`config.mk`:
```
export PLATFORM = ihp-sg13g2
export DESIGN_NAME = uart_tx_ctrl_flat
export DESIGN_NICKNAME = d
export VERILOG_FILES = /design/src/rtl/uart_tx_ctrl_if.sv /design/src/rtl/uart_tx_ctrl.sv /design/src/flat_wrapper.sv
export SDC_FILE = /design/constraint.sdc
export NUM_CORES = 1
export LEC_CHECK = 0
export ABC_AREA = 1
export BUFFER_PORTS_ARGS = -buffer_cell sg13g2_buf_4
export CAP_MARGIN = 20
export CORE_MARGIN = 20
export CORE_UTILIZATION = 45
export DETAILED_ROUTE_END_ITERATION = 8
export GPL_TIMING_DRIVEN = 1
export HOLD_SLACK_MARGIN = 0.08
export PLACE_DENSITY = 0.65
export SYNTH_ARGS = -nofsm -noshare
export SYNTH_HDL_FRONTEND = slang
export SYNTH_SLANG_ARGS = --single-unit
```
`constraint.sdc`:
```
create_clock -name clk -period 3.4 [get_ports clk]
set_input_delay 0.85 -clock clk [delete_from_list [all_inputs] [get_ports clk]]
set_output_delay 0.85 -clock clk [all_outputs]
set_load 0.01 [all_outputs]
```
`src/rtl/uart_tx_ctrl_if.sv`:
```
// Handshake and strobe bundle between the UART transmit controller and the
// CPU write port / TBR+TSR datapath.
interface uart_tx_ctrl_if;
    logic wr_en;
    logic wr_ready;
    logic tbr_valid_i;
    logic tbr_en;
    logic load;
    logic shift;
    logic set;
    logic clear_valid;

    modport master (
        input  wr_en,
        input  tbr_valid_i,
        output wr_ready,
        output tbr_en,
        output load,
        output shift,
        output set,
        output clear_valid
    );

    modport slave (
        output wr_en,
        output tbr_valid_i,
        input  wr_ready,
        input  tbr_en,
        input  load,
        input  shift,
        input  set,
        input  clear_valid
    );
endinterface

```
`src/rtl/uart_tx_ctrl.sv`:
```
// UART transmit sequencer: baud timing plus TBR/TSR strobes producing
// start + 8 data (LSB first) + stop frames.
module uart_tx_ctrl #(
    parameter int DIV_W = 16
) (
    input  logic             clk,
    input  logic             reset,
    input  logic             tx_en,
    input  logic [DIV_W-1:0] div,
    uart_tx_ctrl_if.master   bus,
    output logic             tx_busy,
    output logic             tx_done
);

    typedef enum logic [1:0] {
        ST_IDLE = 2'd0,
        ST_LOAD = 2'd1,
        ST_SEND = 2'd2
    } state_t;

    state_t           state_r, state_s;
    logic [DIV_W-1:0] baud_cnt_r, baud_cnt_s;
    logic [DIV_W-1:0] div_q_r, div_q_s;
    logic [3:0]       bit_cnt_r, bit_cnt_s;
    logic             terminal_s;
    logic             wr_ready_s, tbr_en_s, load_s, shift_s, set_s, clear_s;
    logic             busy_s, done_s;

    // Divisors below 2 would leave no room for a counted bit period.
    function automatic logic [DIV_W-1:0] clamp_div(input logic [DIV_W-1:0] d);
        if (d < DIV_W'(2)) begin
            return DIV_W'(2);
        end else begin
            return d;
        end
    endfunction

    // State and counter registers.
    always_ff @(posedge clk or posedge reset) begin
        if (reset) begin
            state_r    <= ST_IDLE;
            baud_cnt_r <= {DIV_W{1'b0}};
            bit_cnt_r  <= 4'd0;
            div_q_r    <= DIV_W'(2);
        end else begin
            state_r    <= state_s;
            baud_cnt_r <= baud_cnt_s;
            bit_cnt_r  <= bit_cnt_s;
            div_q_r    <= div_q_s;
        end
    end

    // Next-state, counter updates and strobe decode.
    always_comb begin
        state_s    = state_r;
        baud_cnt_s = baud_cnt_r;
        bit_cnt_s  = bit_cnt_r;
        div_q_s    = div_q_r;
        load_s     = 1'b0;
        shift_s    = 1'b0;
        set_s      = 1'b1;
        clear_s    = 1'b0;
        busy_s     = 1'b0;
        done_s     = 1'b0;
        terminal_s = (baud_cnt_r == (div_q_r - DIV_W'(1)));
        // TBR is still valid during LOAD, so the state term only guards the corner.
        wr_ready_s = !bus.tbr_valid_i && (state_r != ST_LOAD);
        tbr_en_s   = bus.wr_en && wr_ready_s;

        case (state_r)
            ST_IDLE: begin
                if (tx_en && bus.tbr_valid_i) begin
                    state_s = ST_LOAD;
                end else begin
                    state_s = ST_IDLE;
                end
            end
            ST_LOAD: begin
                load_s     = 1'b1;
                clear_s    = 1'b1;
                busy_s     = 1'b1;
                div_q_s    = clamp_div(div);
                baud_cnt_s = {DIV_W{1'b0}};
                bit_cnt_s  = 4'd0;
                state_s    = ST_SEND;
            end
            ST_SEND: begin
                set_s  = 1'b0;
                busy_s = 1'b1;
                if (terminal_s) begin
                    baud_cnt_s = {DIV_W{1'b0}};
                    if (bit_cnt_r == 4'd9) begin
                        done_s = 1'b1;
                        if (tx_en && bus.tbr_valid_i) begin
                            state_s = ST_LOAD;
                        end else begin
                            state_s = ST_IDLE;
                        end
                    end else begin
                        shift_s   = 1'b1;
                        bit_cnt_s = bit_cnt_r + 4'd1;
                    end
                end else begin
                    baud_cnt_s = baud_cnt_r + DIV_W'(1);
                end
            end
            default: begin
                state_s = ST_IDLE;
            end
        endcase
    end

    assign bus.wr_ready    = wr_ready_s;
    assign bus.tbr_en      = tbr_en_s;
    assign bus.load        = load_s;
    assign bus.shift       = shift_s;
    assign bus.set         = set_s;
    assign bus.clear_valid = clear_s;
    assign tx_busy         = busy_s;
    assign tx_done         = done_s;

endmodule

```
`src/flat_wrapper.sv`:
```
// flat-port wrapper written by rule: the top's interface ports become plain ports
module uart_tx_ctrl_flat 
#(
    parameter int DIV_W = 16
)
  (clk, reset, tx_en, div, tx_busy, tx_done, bus_wr_en, bus_tbr_valid_i, bus_wr_ready, bus_tbr_en, bus_load, bus_shift, bus_set, bus_clear_valid);
  uart_tx_ctrl_if bus_i ();
  input  logic clk;
  input  logic reset;
  input  logic tx_en;
  input  logic [DIV_W-1:0] div;
  output logic tx_busy;
  output logic tx_done;
  input wire logic [$bits(bus_i.wr_en)-1:0] bus_wr_en;
  input wire logic [$bits(bus_i.tbr_valid_i)-1:0] bus_tbr_valid_i;
  output wire logic [$bits(bus_i.wr_ready)-1:0] bus_wr_ready;
  output wire logic [$bits(bus_i.tbr_en)-1:0] bus_tbr_en;
  output wire logic [$bits(bus_i.load)-1:0] bus_load;
  output wire logic [$bits(bus_i.shift)-1:0] bus_shift;
  output wire logic [$bits(bus_i.set)-1:0] bus_set;
  output wire logic [$bits(bus_i.clear_valid)-1:0] bus_clear_valid;
  assign bus_i.wr_en = bus_wr_en;
  assign bus_i.tbr_valid_i = bus_tbr_valid_i;
  assign bus_wr_ready = bus_i.wr_ready;
  assign bus_tbr_en = bus_i.tbr_en;
  assign bus_load = bus_i.load;
  assign bus_shift = bus_i.shift;
  assign bus_set = bus_i.set;
  assign bus_clear_valid = bus_i.clear_valid;
  uart_tx_ctrl #(.DIV_W(DIV_W)) u_core (.clk(clk), .reset(reset), .tx_en(tx_en), .div(div), .bus(bus_i), .tx_busy(tx_busy), .tx_done(tx_done));
endmodule
```
==> flow_summary.toml, run 1 <==
[status]
status = "completed"

[pwr]
p_int_uw = 872
power.total_mw = 1.10
power_density_nw_per_um2 = 235
p_sw_frac = 0.208
power.share.combinational = 0.163
switchingPower_uw = 229
seq_power_share = 0.658
ir_drop_uv = 3930
p_clk_frac = 0.179
p_leak_nw = 262

[layout]
seq_area_um2 = 1860
num-fill-cells = 531
drive_gt1_frac = 0.133
fin_nets = 360
syn2layout_area_growth_pct = 14.4
diodes = 0
multiInputGateArea_um2 = 1950
utilization = 0.543

[routing]
wl_per_cell_um = 19.6
drcViolationCount = 0
antenna_left = 0
wl_metal4_um = 20
routed-via-count = 1848
first_pass_iters = 4
drt-initial-drc-count = 57
route.metal3.wl_mm = 3.29
wl_metal2_mm = 3.32
wl_mm = 6.63
viasPerCell = 5.45

[logic_synthesis]
syn_area_um2 = 4090
synth_cell_types = 24
synth_warnings = 1
synthTopCellsByArea = "dfrbpq_1, nand2_1, xnor2_1"
syn-num-nets = 313
synth_largest_area_cell = "dfrbpq_1"
syn_area_per_cell_um2 = 14.0
synth-seq-cells = 38
synth-seq-area-share = 0.455
synthCells = 292
synth_top_area_frac = 0.455

[clock_network]
clkLatencyLatePin_ns = 0.23
ctsResizeCount = 0
postCtsSetupRepairBufs = 0
cts_tree = "built"
cts_root_buf = "buf_4"
htree_levels = 3
cts_buffers = 9
cts_num_sinks = 38
postCtsHoldBufs = 0
clk_pin_slew_ns = 0.05
clockBufferDepth = 2

[sta]
max_freq_ghz = 0.338
hold_violations = 0
finalClockSkew_ns = 0.00946
finalSetupTns_ns = 0
slew_viol_final = 0
fin_crit_ns = 2.96
drv_fanout = 0
slew_headroom = 0.899
hold-worst-slack_ns = 0.303
setup_violations = 0
fin_ws_ns = 0.439
worst_pin_slew_ns = 0.253
rsz0062_at_grt = "no"
fin_crit_sh = 0.871

[place]
io_buffers = 28
dp_hpwl_mm = 5.44
gp_congestion = 0.549
pre_cts_ws_ns = 0.683

[worst_setup_path]
path_common_cell = "nand3_1"
rrSetupSlack_ns = 1.20
end_kind = "output pin"
cp_slowest_cell = "dfrbpq_1"
max_stage_delay_ns = 0.24
arrival_ns = 2.11
cp-start-kind = "flip-flop"
worstSetupPathType = "reg -> out"
crit_path_cell_trace = "inv_4, nor3_2, nand3_1, nor3_2, nand3_1, nor3_2, nand3_1, nand2_1, nand2_1, nand2_1, nand3_1, nor2b_2, nand3_1, inv_1, buf_4"
crit_fanout = 6
worstPathRequired_ns = 2.55

[global_route]
overflow = 0
grt_pass1_wl_mm = 11.1
grt_pass1_vias = 1942
antenna_found_initial = 0
grt_max_degree = 9
grt_util_all_layers = 0.0558

[floorplanning]
ios = 29
dieHeight_um = 135
initial_core_util = 0.474
taps = 0
dieWidth_um = 135
dieArea_um2 = 18300
rows = 24
core_um2 = 8620

[job]
maxCapViolCount = 0

[worst_hold_path]
min_path_type = "reg -> reg"
[sequential cells by signal (all words and copies together) (netlist names)]
| register | count |
|---|---|
| u_core.baud_cnt_r | 16 |
| u_core.div_q_r | 16 |
| u_core.bit_cnt_r | 4 |
| u_core.state_r | 2 |
[cell families (layout without fill, tap and decap cells)]
kind of cell / count (synthesis) / in the layout / synth area share
xor gates and xnor gates: 26 / 26 / 0.0923
muxes: 2 / 2 / 0.00888
AOI/OAI and AO/OA: 39 / 39 / 0.0866
buffers and inverters: 44 / 91 / 0.0666
and+or+nand+nor: 143 / 143 / 0.290
DFF: 38 / 38 / 0.455
[Yosys cell counts, drive strengths merged]
cell type / n
mux2: 2
inv: 38
and2: 1
dfrbpq: 38
nand2: 73
nand3b: 2
nand2b: 1
nand4: 5
nor2b: 3
nand3: 22
a21oi: 18
nor2: 21
xnor2: 24
xor2: 2
nor4: 4
nor3: 11
o21ai: 21
buf: 6
[through the flow]
step | instance area [um2] | std cells
final | 4680 | 339
after global routing | 4680 | 339
after CTS | 4680 | 339
after detailed placement | 4540 | 328
after global placement | 4540 | 328
after floorplan | 4090 | 292
[critical path: cells and delay by family (launching register included)]
kind	cells	cell delay (ns)
buf+inv	3	0.21
flops	1	0.24
simple gates	12	1.42
[cell usage in the layout, fill, tap and decap left out, drive strengths merged]
cell type  netlist  layout
nand2           73      73
a21oi           18      18
nand3           22      22
dfrbpq          38      38
nand3b           2       2
xnor2           24      24
mux2             2       2
xor2             2       2
nand2b           1       1
nor4             4       4
nor3            11      11
nand4            5       5
inv             38      40
nor2b            3       3
nor2            21      21
o21ai           21      21
buf              6      51
and2             1       1
[layer usage]
| metal | up-vias | track usage | share of wire |
|---|---|---|---|
| Metal5 | - | 0 | 0 |
| Metal4 | 0 | 0 | 0.0030 |
| Metal3 | 4 | 0.0973 | 0.50 |
| Metal2 | 774 | 0.129 | 0.50 |
| Metal1 | 1070 | - | - |
[power by group through the flow]
stage	logic (mW)	registers, mW	clock network, mW
5_1_grt	0.206	0.733	0.221
3_3_place_gp	0.175	0.732	0
4_1_cts	0.180	0.725	0.204
2_1_floorplan	0.141	0.721	0
3_5_place_dp	0.180	0.731	0
6_report	0.179	0.725	0.197
[final timing paths]
path                            cells after the start                start                     to
worst max-delay path                               15    u_core.div_q_r[1]              bus_shift
worst min-delay path                                2  u_core.bit_cnt_r[3]    u_core.bit_cnt_r[3]
min in group asynchronous                           2                reset  u_core.baud_cnt_r[14]
max in group asynchronous                           4                reset      u_core.div_q_r[3]
worst max register to register                     17    u_core.div_q_r[1]   u_core.baud_cnt_r[7]
worst min register to register                      2  u_core.bit_cnt_r[3]    u_core.bit_cnt_r[3]
[final cells by class]
type                       count  area share
clock buffer                   9      0.0279
inverter                      38      0.0454
multi-input combinational    210       0.418
timing repair buffer          42       0.109
clock inverter                 2     0.00233
sequential                    38       0.398
Note: power is estimated with default switching activity, not from simulation.
==> run 2: changes to the inputs <==
CELL_PAD_IN_SITES_DETAIL_PLACEMENT = 0   (was unset)
CELL_PAD_IN_SITES_GLOBAL_PLACEMENT = 1   (was unset)
MAX_ROUTING_LAYER = Metal4   (was unset)
PLACE_DENSITY = 0.81   (was 0.65)
TNS_END_PERCENT = 100   (was unset)
==> run 2 against run 1 <==
  * Final area shrank 0.15%
  * Clock skew shrank 0.0059 ns
  * Non-clock buffer count shrank 1
  * Utilization shrank 0.084 points
  * Critical path depth is the same
  * Critical endpoint unchanged
  * Largest power group unchanged
==> flow_summary.toml, run 2 (same netlist as run 1, synthesis figures left out) <==
[status]
status = "completed"

[global_route]
grt_pass1_wl_mm = 11.1
grt_util_all_layers = 0.0771
overflow = 0
grt_max_degree = 9
grt_pass1_vias = 1999
antenna_found_initial = 0

[routing]
wl_per_cell_um = 19.7
wl_mm = 6.65
antenna_left = 0
drt-initial-drc-count = 46
viasPerCell = 5.47
wl_metal4_um = 31
first_pass_iters = 4
wl_metal2_mm = 3.27
drcViolationCount = 0
routed-via-count = 1848
route.metal3.wl_mm = 3.35

[layout]
drive_gt1_frac = 0.133
diodes = 0
top_regs = "u_core.baud_cnt_r (16), u_core.div_q_r (16), u_core.bit_cnt_r (4)"
syn2layout_area_growth_pct = 14.2
final_area_um2 = 4670
final_common_cell = "nand2_1"
fin_nets = 359
most-common-layout-cells = "nand2_1, inv_1, dfrbpq_1"
stdcell_count = 338

[sta]
setup_violations = 0
fin_crit_ns = 2.94
finalSetupTns_ns = 0
max_freq_ghz = 0.340
fin_ws_ns = 0.463
hold_violations = 0
hold-worst-slack_ns = 0.307
finalClockSkew_ns = 0.00359
fin_crit_sh = 0.864
drv_fanout = 0
rsz0062_at_grt = "no"
slew_headroom = 0.903
worst_pin_slew_ns = 0.242
slew_viol_final = 0

[pwr]
power_density_nw_per_um2 = 235
switchingPower_uw = 226
p_sw_frac = 0.206
p_int_uw = 872
seq_power_share = 0.660
p_leak_nw = 263
p_clk_frac = 0.175
ir_drop_uv = 9070
power.share.combinational = 0.165

[floorplanning]
dieHeight_um = 135
rows = 24
initial_core_util = 0.474
dieArea_um2 = 18300
dieWidth_um = 135
taps = 0
core_um2 = 8620
ios = 29

[clock_network]
clkLatencyLatePin_ns = 0.22
cts_buffers = 9
ctsResizeCount = 0
cts_root_buf = "buf_4"
clk_pin_slew_ns = 0.04
cts_num_sinks = 38
postCtsSetupRepairBufs = 0
cts_tree = "built"
clockBufferDepth = 2
htree_levels = 3
postCtsHoldBufs = 0

[worst_setup_path]
critPathCapture = "bus_shift"
end_kind = "output pin"
rrSetupSlack_ns = 1.18
r2r-start = "u_core.div_q_r[1]"
worstSetupPathType = "reg -> out"
reg2reg_depth = 17
r2r_end = "u_core.baud_cnt_r[6]"
crit_fanout = 6
arrival_ns = 2.09
startpoint = "u_core.div_q_r[1]"
worstPathRequired_ns = 2.55
cp-start-kind = "flip-flop"

[job]
maxCapViolCount = 0

[place]
dp_cells = 327
gp_congestion = 0.693
dp_hpwl_mm = 5.61
place_area_um2 = 4530
io_buffers = 28
pre_cts_ws_ns = 0.703

[worst_hold_path]
hold_path_depth = 2
min_path_type = "reg -> reg"
## run 2: power groups by stage
stage	logic [mW]	clock network [mW]	registers (mW)
floorplan	0.141	0	0.721
global placement	0.178	0	0.732
detailed placement	0.182	0	0.731
CTS	0.182	0.198	0.726
global route	0.206	0.217	0.732
finish	0.181	0.192	0.725
## run 2: area by class of cell
type	instances	area, um2
Sequential cell	38	1860
Clock buffer	9	131
Inverter	38	212
Timing Repair Buffer	41	501
Fill cell	514	3950
Multi-Input combinational cell	210	1950
Clock inverter	2	10.9
## run 2: worst max-delay path, stage by stage (launching register included)
cell      delay [ns]
dfrbpq_1        0.24
inv_4           0.05
nor3_2          0.09
nand3_1         0.18
nor3_2          0.11
nand3_1         0.22
nor3_2          0.12
nand3_1         0.13
nand2_1         0.07
nand2_1         0.05
nand2_1         0.04
nand3_1         0.09
nor2b_2         0.07
nand3_1         0.22
inv_1           0.07
buf_4           0.10
## run 2: per-layer routing
layer / track usage / share of wire / up-vias
Metal3: 0.101 / 0.50 / 2
Metal5: - / 0 / -
Metal4: 0 / 0.0047 / 0
Metal1: - / - / 1063
Metal2: 0.122 / 0.49 / 783
## run 2: metrics by stage
step / power (mW) / util
6_report: 1.10 / 0.542
4_1_cts: 1.11 / 0.542
5_1_grt: 1.15 / 0.542
3_3_place_gp: 0.909 / 0.525
3_5_place_dp: 0.913 / 0.525
2_1_floorplan: 0.861 / -
## run 2: worst min path at each step
stage	startpoint	to	slack, ns
2_1_floorplan	u_core.bit_cnt_r[3]	u_core.bit_cnt_r[3]	0.28
6_report	u_core.bit_cnt_r[3]	u_core.bit_cnt_r[3]	0.31
3_5_place_dp	u_core.bit_cnt_r[3]	u_core.bit_cnt_r[3]	0.30
3_3_place_gp	u_core.bit_cnt_r[3]	u_core.bit_cnt_r[3]	0.29
5_1_grt	u_core.bit_cnt_r[3]	u_core.bit_cnt_r[3]	0.32
4_1_cts	u_core.bit_cnt_r[3]	u_core.bit_cnt_r[3]	0.31
==> run 3: changes to the inputs <==
--- a/config.mk
+++ b/config.mk
@@ -14,5 +14,5 @@
 export CORE_UTILIZATION = 45
 export DETAILED_ROUTE_END_ITERATION = 8
-export GPL_TIMING_DRIVEN = 1
+export GPL_TIMING_DRIVEN = 0
 export HOLD_SLACK_MARGIN = 0.08
 export MAX_ROUTING_LAYER = Metal4
==> constraint.sdc (replaced) <==
create_clock -name clk -period 3.4 [get_ports clk]
set_input_delay 0.85 -clock clk [delete_from_list [all_inputs] [get_ports clk]]
set_output_delay 0.85 -clock clk [all_outputs]
set_load 0.02 [all_outputs]
==> run 3 against run 2 <==
  * Non-clock buffer count grew 5
  * Combinational power is essentially flat
  * First-iteration DRC count grew 120%
  * Worst hold slack lost 0.0077 ns
  * Fmax shrank 2.8%
  * Sequential cell count is the same
  * Power grew 0.80%
  * Via count grew 5.0%
  * Register-to-register slack lost 0.17 ns
  * Global-route usage grew 0.70 points
  * Sequential share of layout area shrank 0.44 points
  * Critical endpoint unchanged
  * Largest cell class unchanged
  * Largest power group unchanged
==> flow_summary.toml, run 3 (same netlist as run 1, synthesis figures left out) <==
[worst_hold_path]
min_path_type = "reg -> reg"

[layout]
multiInputGateArea_um2 = 1950
diodes = 0
utilization = 0.548
syn2layout_area_growth_pct = 15.5
top_regs = "u_core.baud_cnt_r (16), u_core.div_q_r (16), u_core.bit_cnt_r (4)"
drive_gt1_frac = 0.134
num-fill-cells = 492
most-common-layout-cells = "nand2_1, inv_1, dfrbpq_1"
fin_nets = 364
seq_area_um2 = 1860
final_common_cell = "nand2_1"

[clock_network]
postCtsHoldBufs = 0
cts_root_buf = "buf_4"
htree_levels = 3
postCtsSetupRepairBufs = 0
cts_buffers = 9
cts_tree = "built"
clk_pin_slew_ns = 0.04
cts_num_sinks = 38
clkLatencyLatePin_ns = 0.23
clockBufferDepth = 2
ctsResizeCount = 0

[worst_setup_path]
cp_slowest_cell = "dfrbpq_1"
worstSetupPathType = "reg -> out"
crit_fanout = 6
crit_path_cell_trace = "inv_4, nor3_2, nand3_1, nor3_2, nand3_1, nor3_2, nand3_1, nand2_1, nand2_1, nand2_1, nand3_1, nor2b_2, nand3_1, inv_1, buf_4"
cp-start-kind = "flip-flop"
arrival_ns = 2.17
end_kind = "output pin"
worstPathRequired_ns = 2.55
path_common_cell = "nand3_1"
max_stage_delay_ns = 0.24

[global_route]
grt_pass1_wl_mm = 12.1
antenna_found_initial = 0
overflow = 0
grt_pass1_vias = 2064
grt_max_degree = 9
grt_util_all_layers = 0.0841

[sta]
slew_viol_final = 0
max_freq_ghz = 0.331
rsz0062_at_grt = "no"
fin_crit_ns = 3.02
fin_ws_ns = 0.378
drv_fanout = 0
finalClockSkew_ns = 0.00904
finalSetupTns_ns = 0
worst_pin_slew_ns = 0.262
setup_violations = 0
hold_violations = 0
slew_headroom = 0.895
fin_crit_sh = 0.889

[floorplanning]
ios = 29
taps = 0
core_um2 = 8620
dieWidth_um = 135
dieArea_um2 = 18300
rows = 24
dieHeight_um = 135
initial_core_util = 0.474

[status]
status = "completed"

[place]
gp_congestion = 0.698
dp_hpwl_mm = 5.92
pre_cts_ws_ns = 0.604
io_buffers = 28

[routing]
first_pass_iters = 3
highest_layer = "Metal4"
wl_metal2_mm = 3.59
viasPerCell = 5.66
antenna_left = 0
drt-initial-drc-count = 102
routed-via-count = 1940
drcViolationCount = 0
wl_per_cell_um = 21.5
route.metal3.wl_mm = 3.73
wl_metal4_um = 57
wl_mm = 7.38

[job]
maxCapViolCount = 0

[pwr]
ir_drop_uv = 2180
power_density_nw_per_um2 = 234
p_leak_nw = 267
==> run 3: path summary, 6_finish.rpt <==
check | end | depth (start not counted) | from | slack (ns)
max reg2reg | u_core.baud_cnt_r[5] | 18 | u_core.div_q_r[1] | 1.01
min reg2reg | u_core.bit_cnt_r[3] | 2 | u_core.bit_cnt_r[3] | 0.30
min | u_core.bit_cnt_r[3] | 2 | u_core.bit_cnt_r[3] | 0.30
max | bus_shift | 15 | u_core.div_q_r[1] | 0.38
min in group asynchronous | u_core.bit_cnt_r[3] | 3 | reset | 1.00
max in group asynchronous | u_core.baud_cnt_r[5] | 5 | reset | 1.84
==> run 3: metal layers <==
layer,track usage,vias to the layer above
Metal5,-,-
Metal4,0,0
Metal3,0.109,6
Metal2,0.135,860
Metal1,-,1074
==> run 3: where the power goes <==
part | total (mW) | internal [mW] | switching, mW
Sequential | 0.724 | 0.687 | 0.0365
Combinational | 0.181 | 0.0856 | 0.0957
Clock | 0.201 | 0.0987 | 0.102
Total | 1.11 | 0.872 | 0.235
==> run 3: area by class of cell <==
class                           count  share of cell area
Buffer                              6              0.0127
Clock buffer                        9              0.0277
Clock inverter                      2             0.00231
Inverter                           38              0.0449
Multi-Input combinational cell    210               0.414
Sequential cell                    38               0.394
Timing Repair Buffer               40               0.104
==> run 3: metrics by stage <==
step	total power, mW	hold WS [ns]	cells	instance area (um2)
6_report	1.11	0.299	343	4720
5_1_grt	1.16	0.326	343	4720
4_1_cts	1.11	0.302	343	4720
3_5_place_dp	0.912	0.295	332	4580
3_3_place_gp	0.906	0.289	320	4490
2_1_floorplan	0.862	0.276	292	4090
==> run 3: worst max-delay path: cells and delay by family (launching register included) <==
| family | cells | cell delay [ns] |
|---|---|---|
| simple gates | 12 | 1.47 |
| buf+inv | 3 | 0.24 |
| flops | 1 | 0.24 |
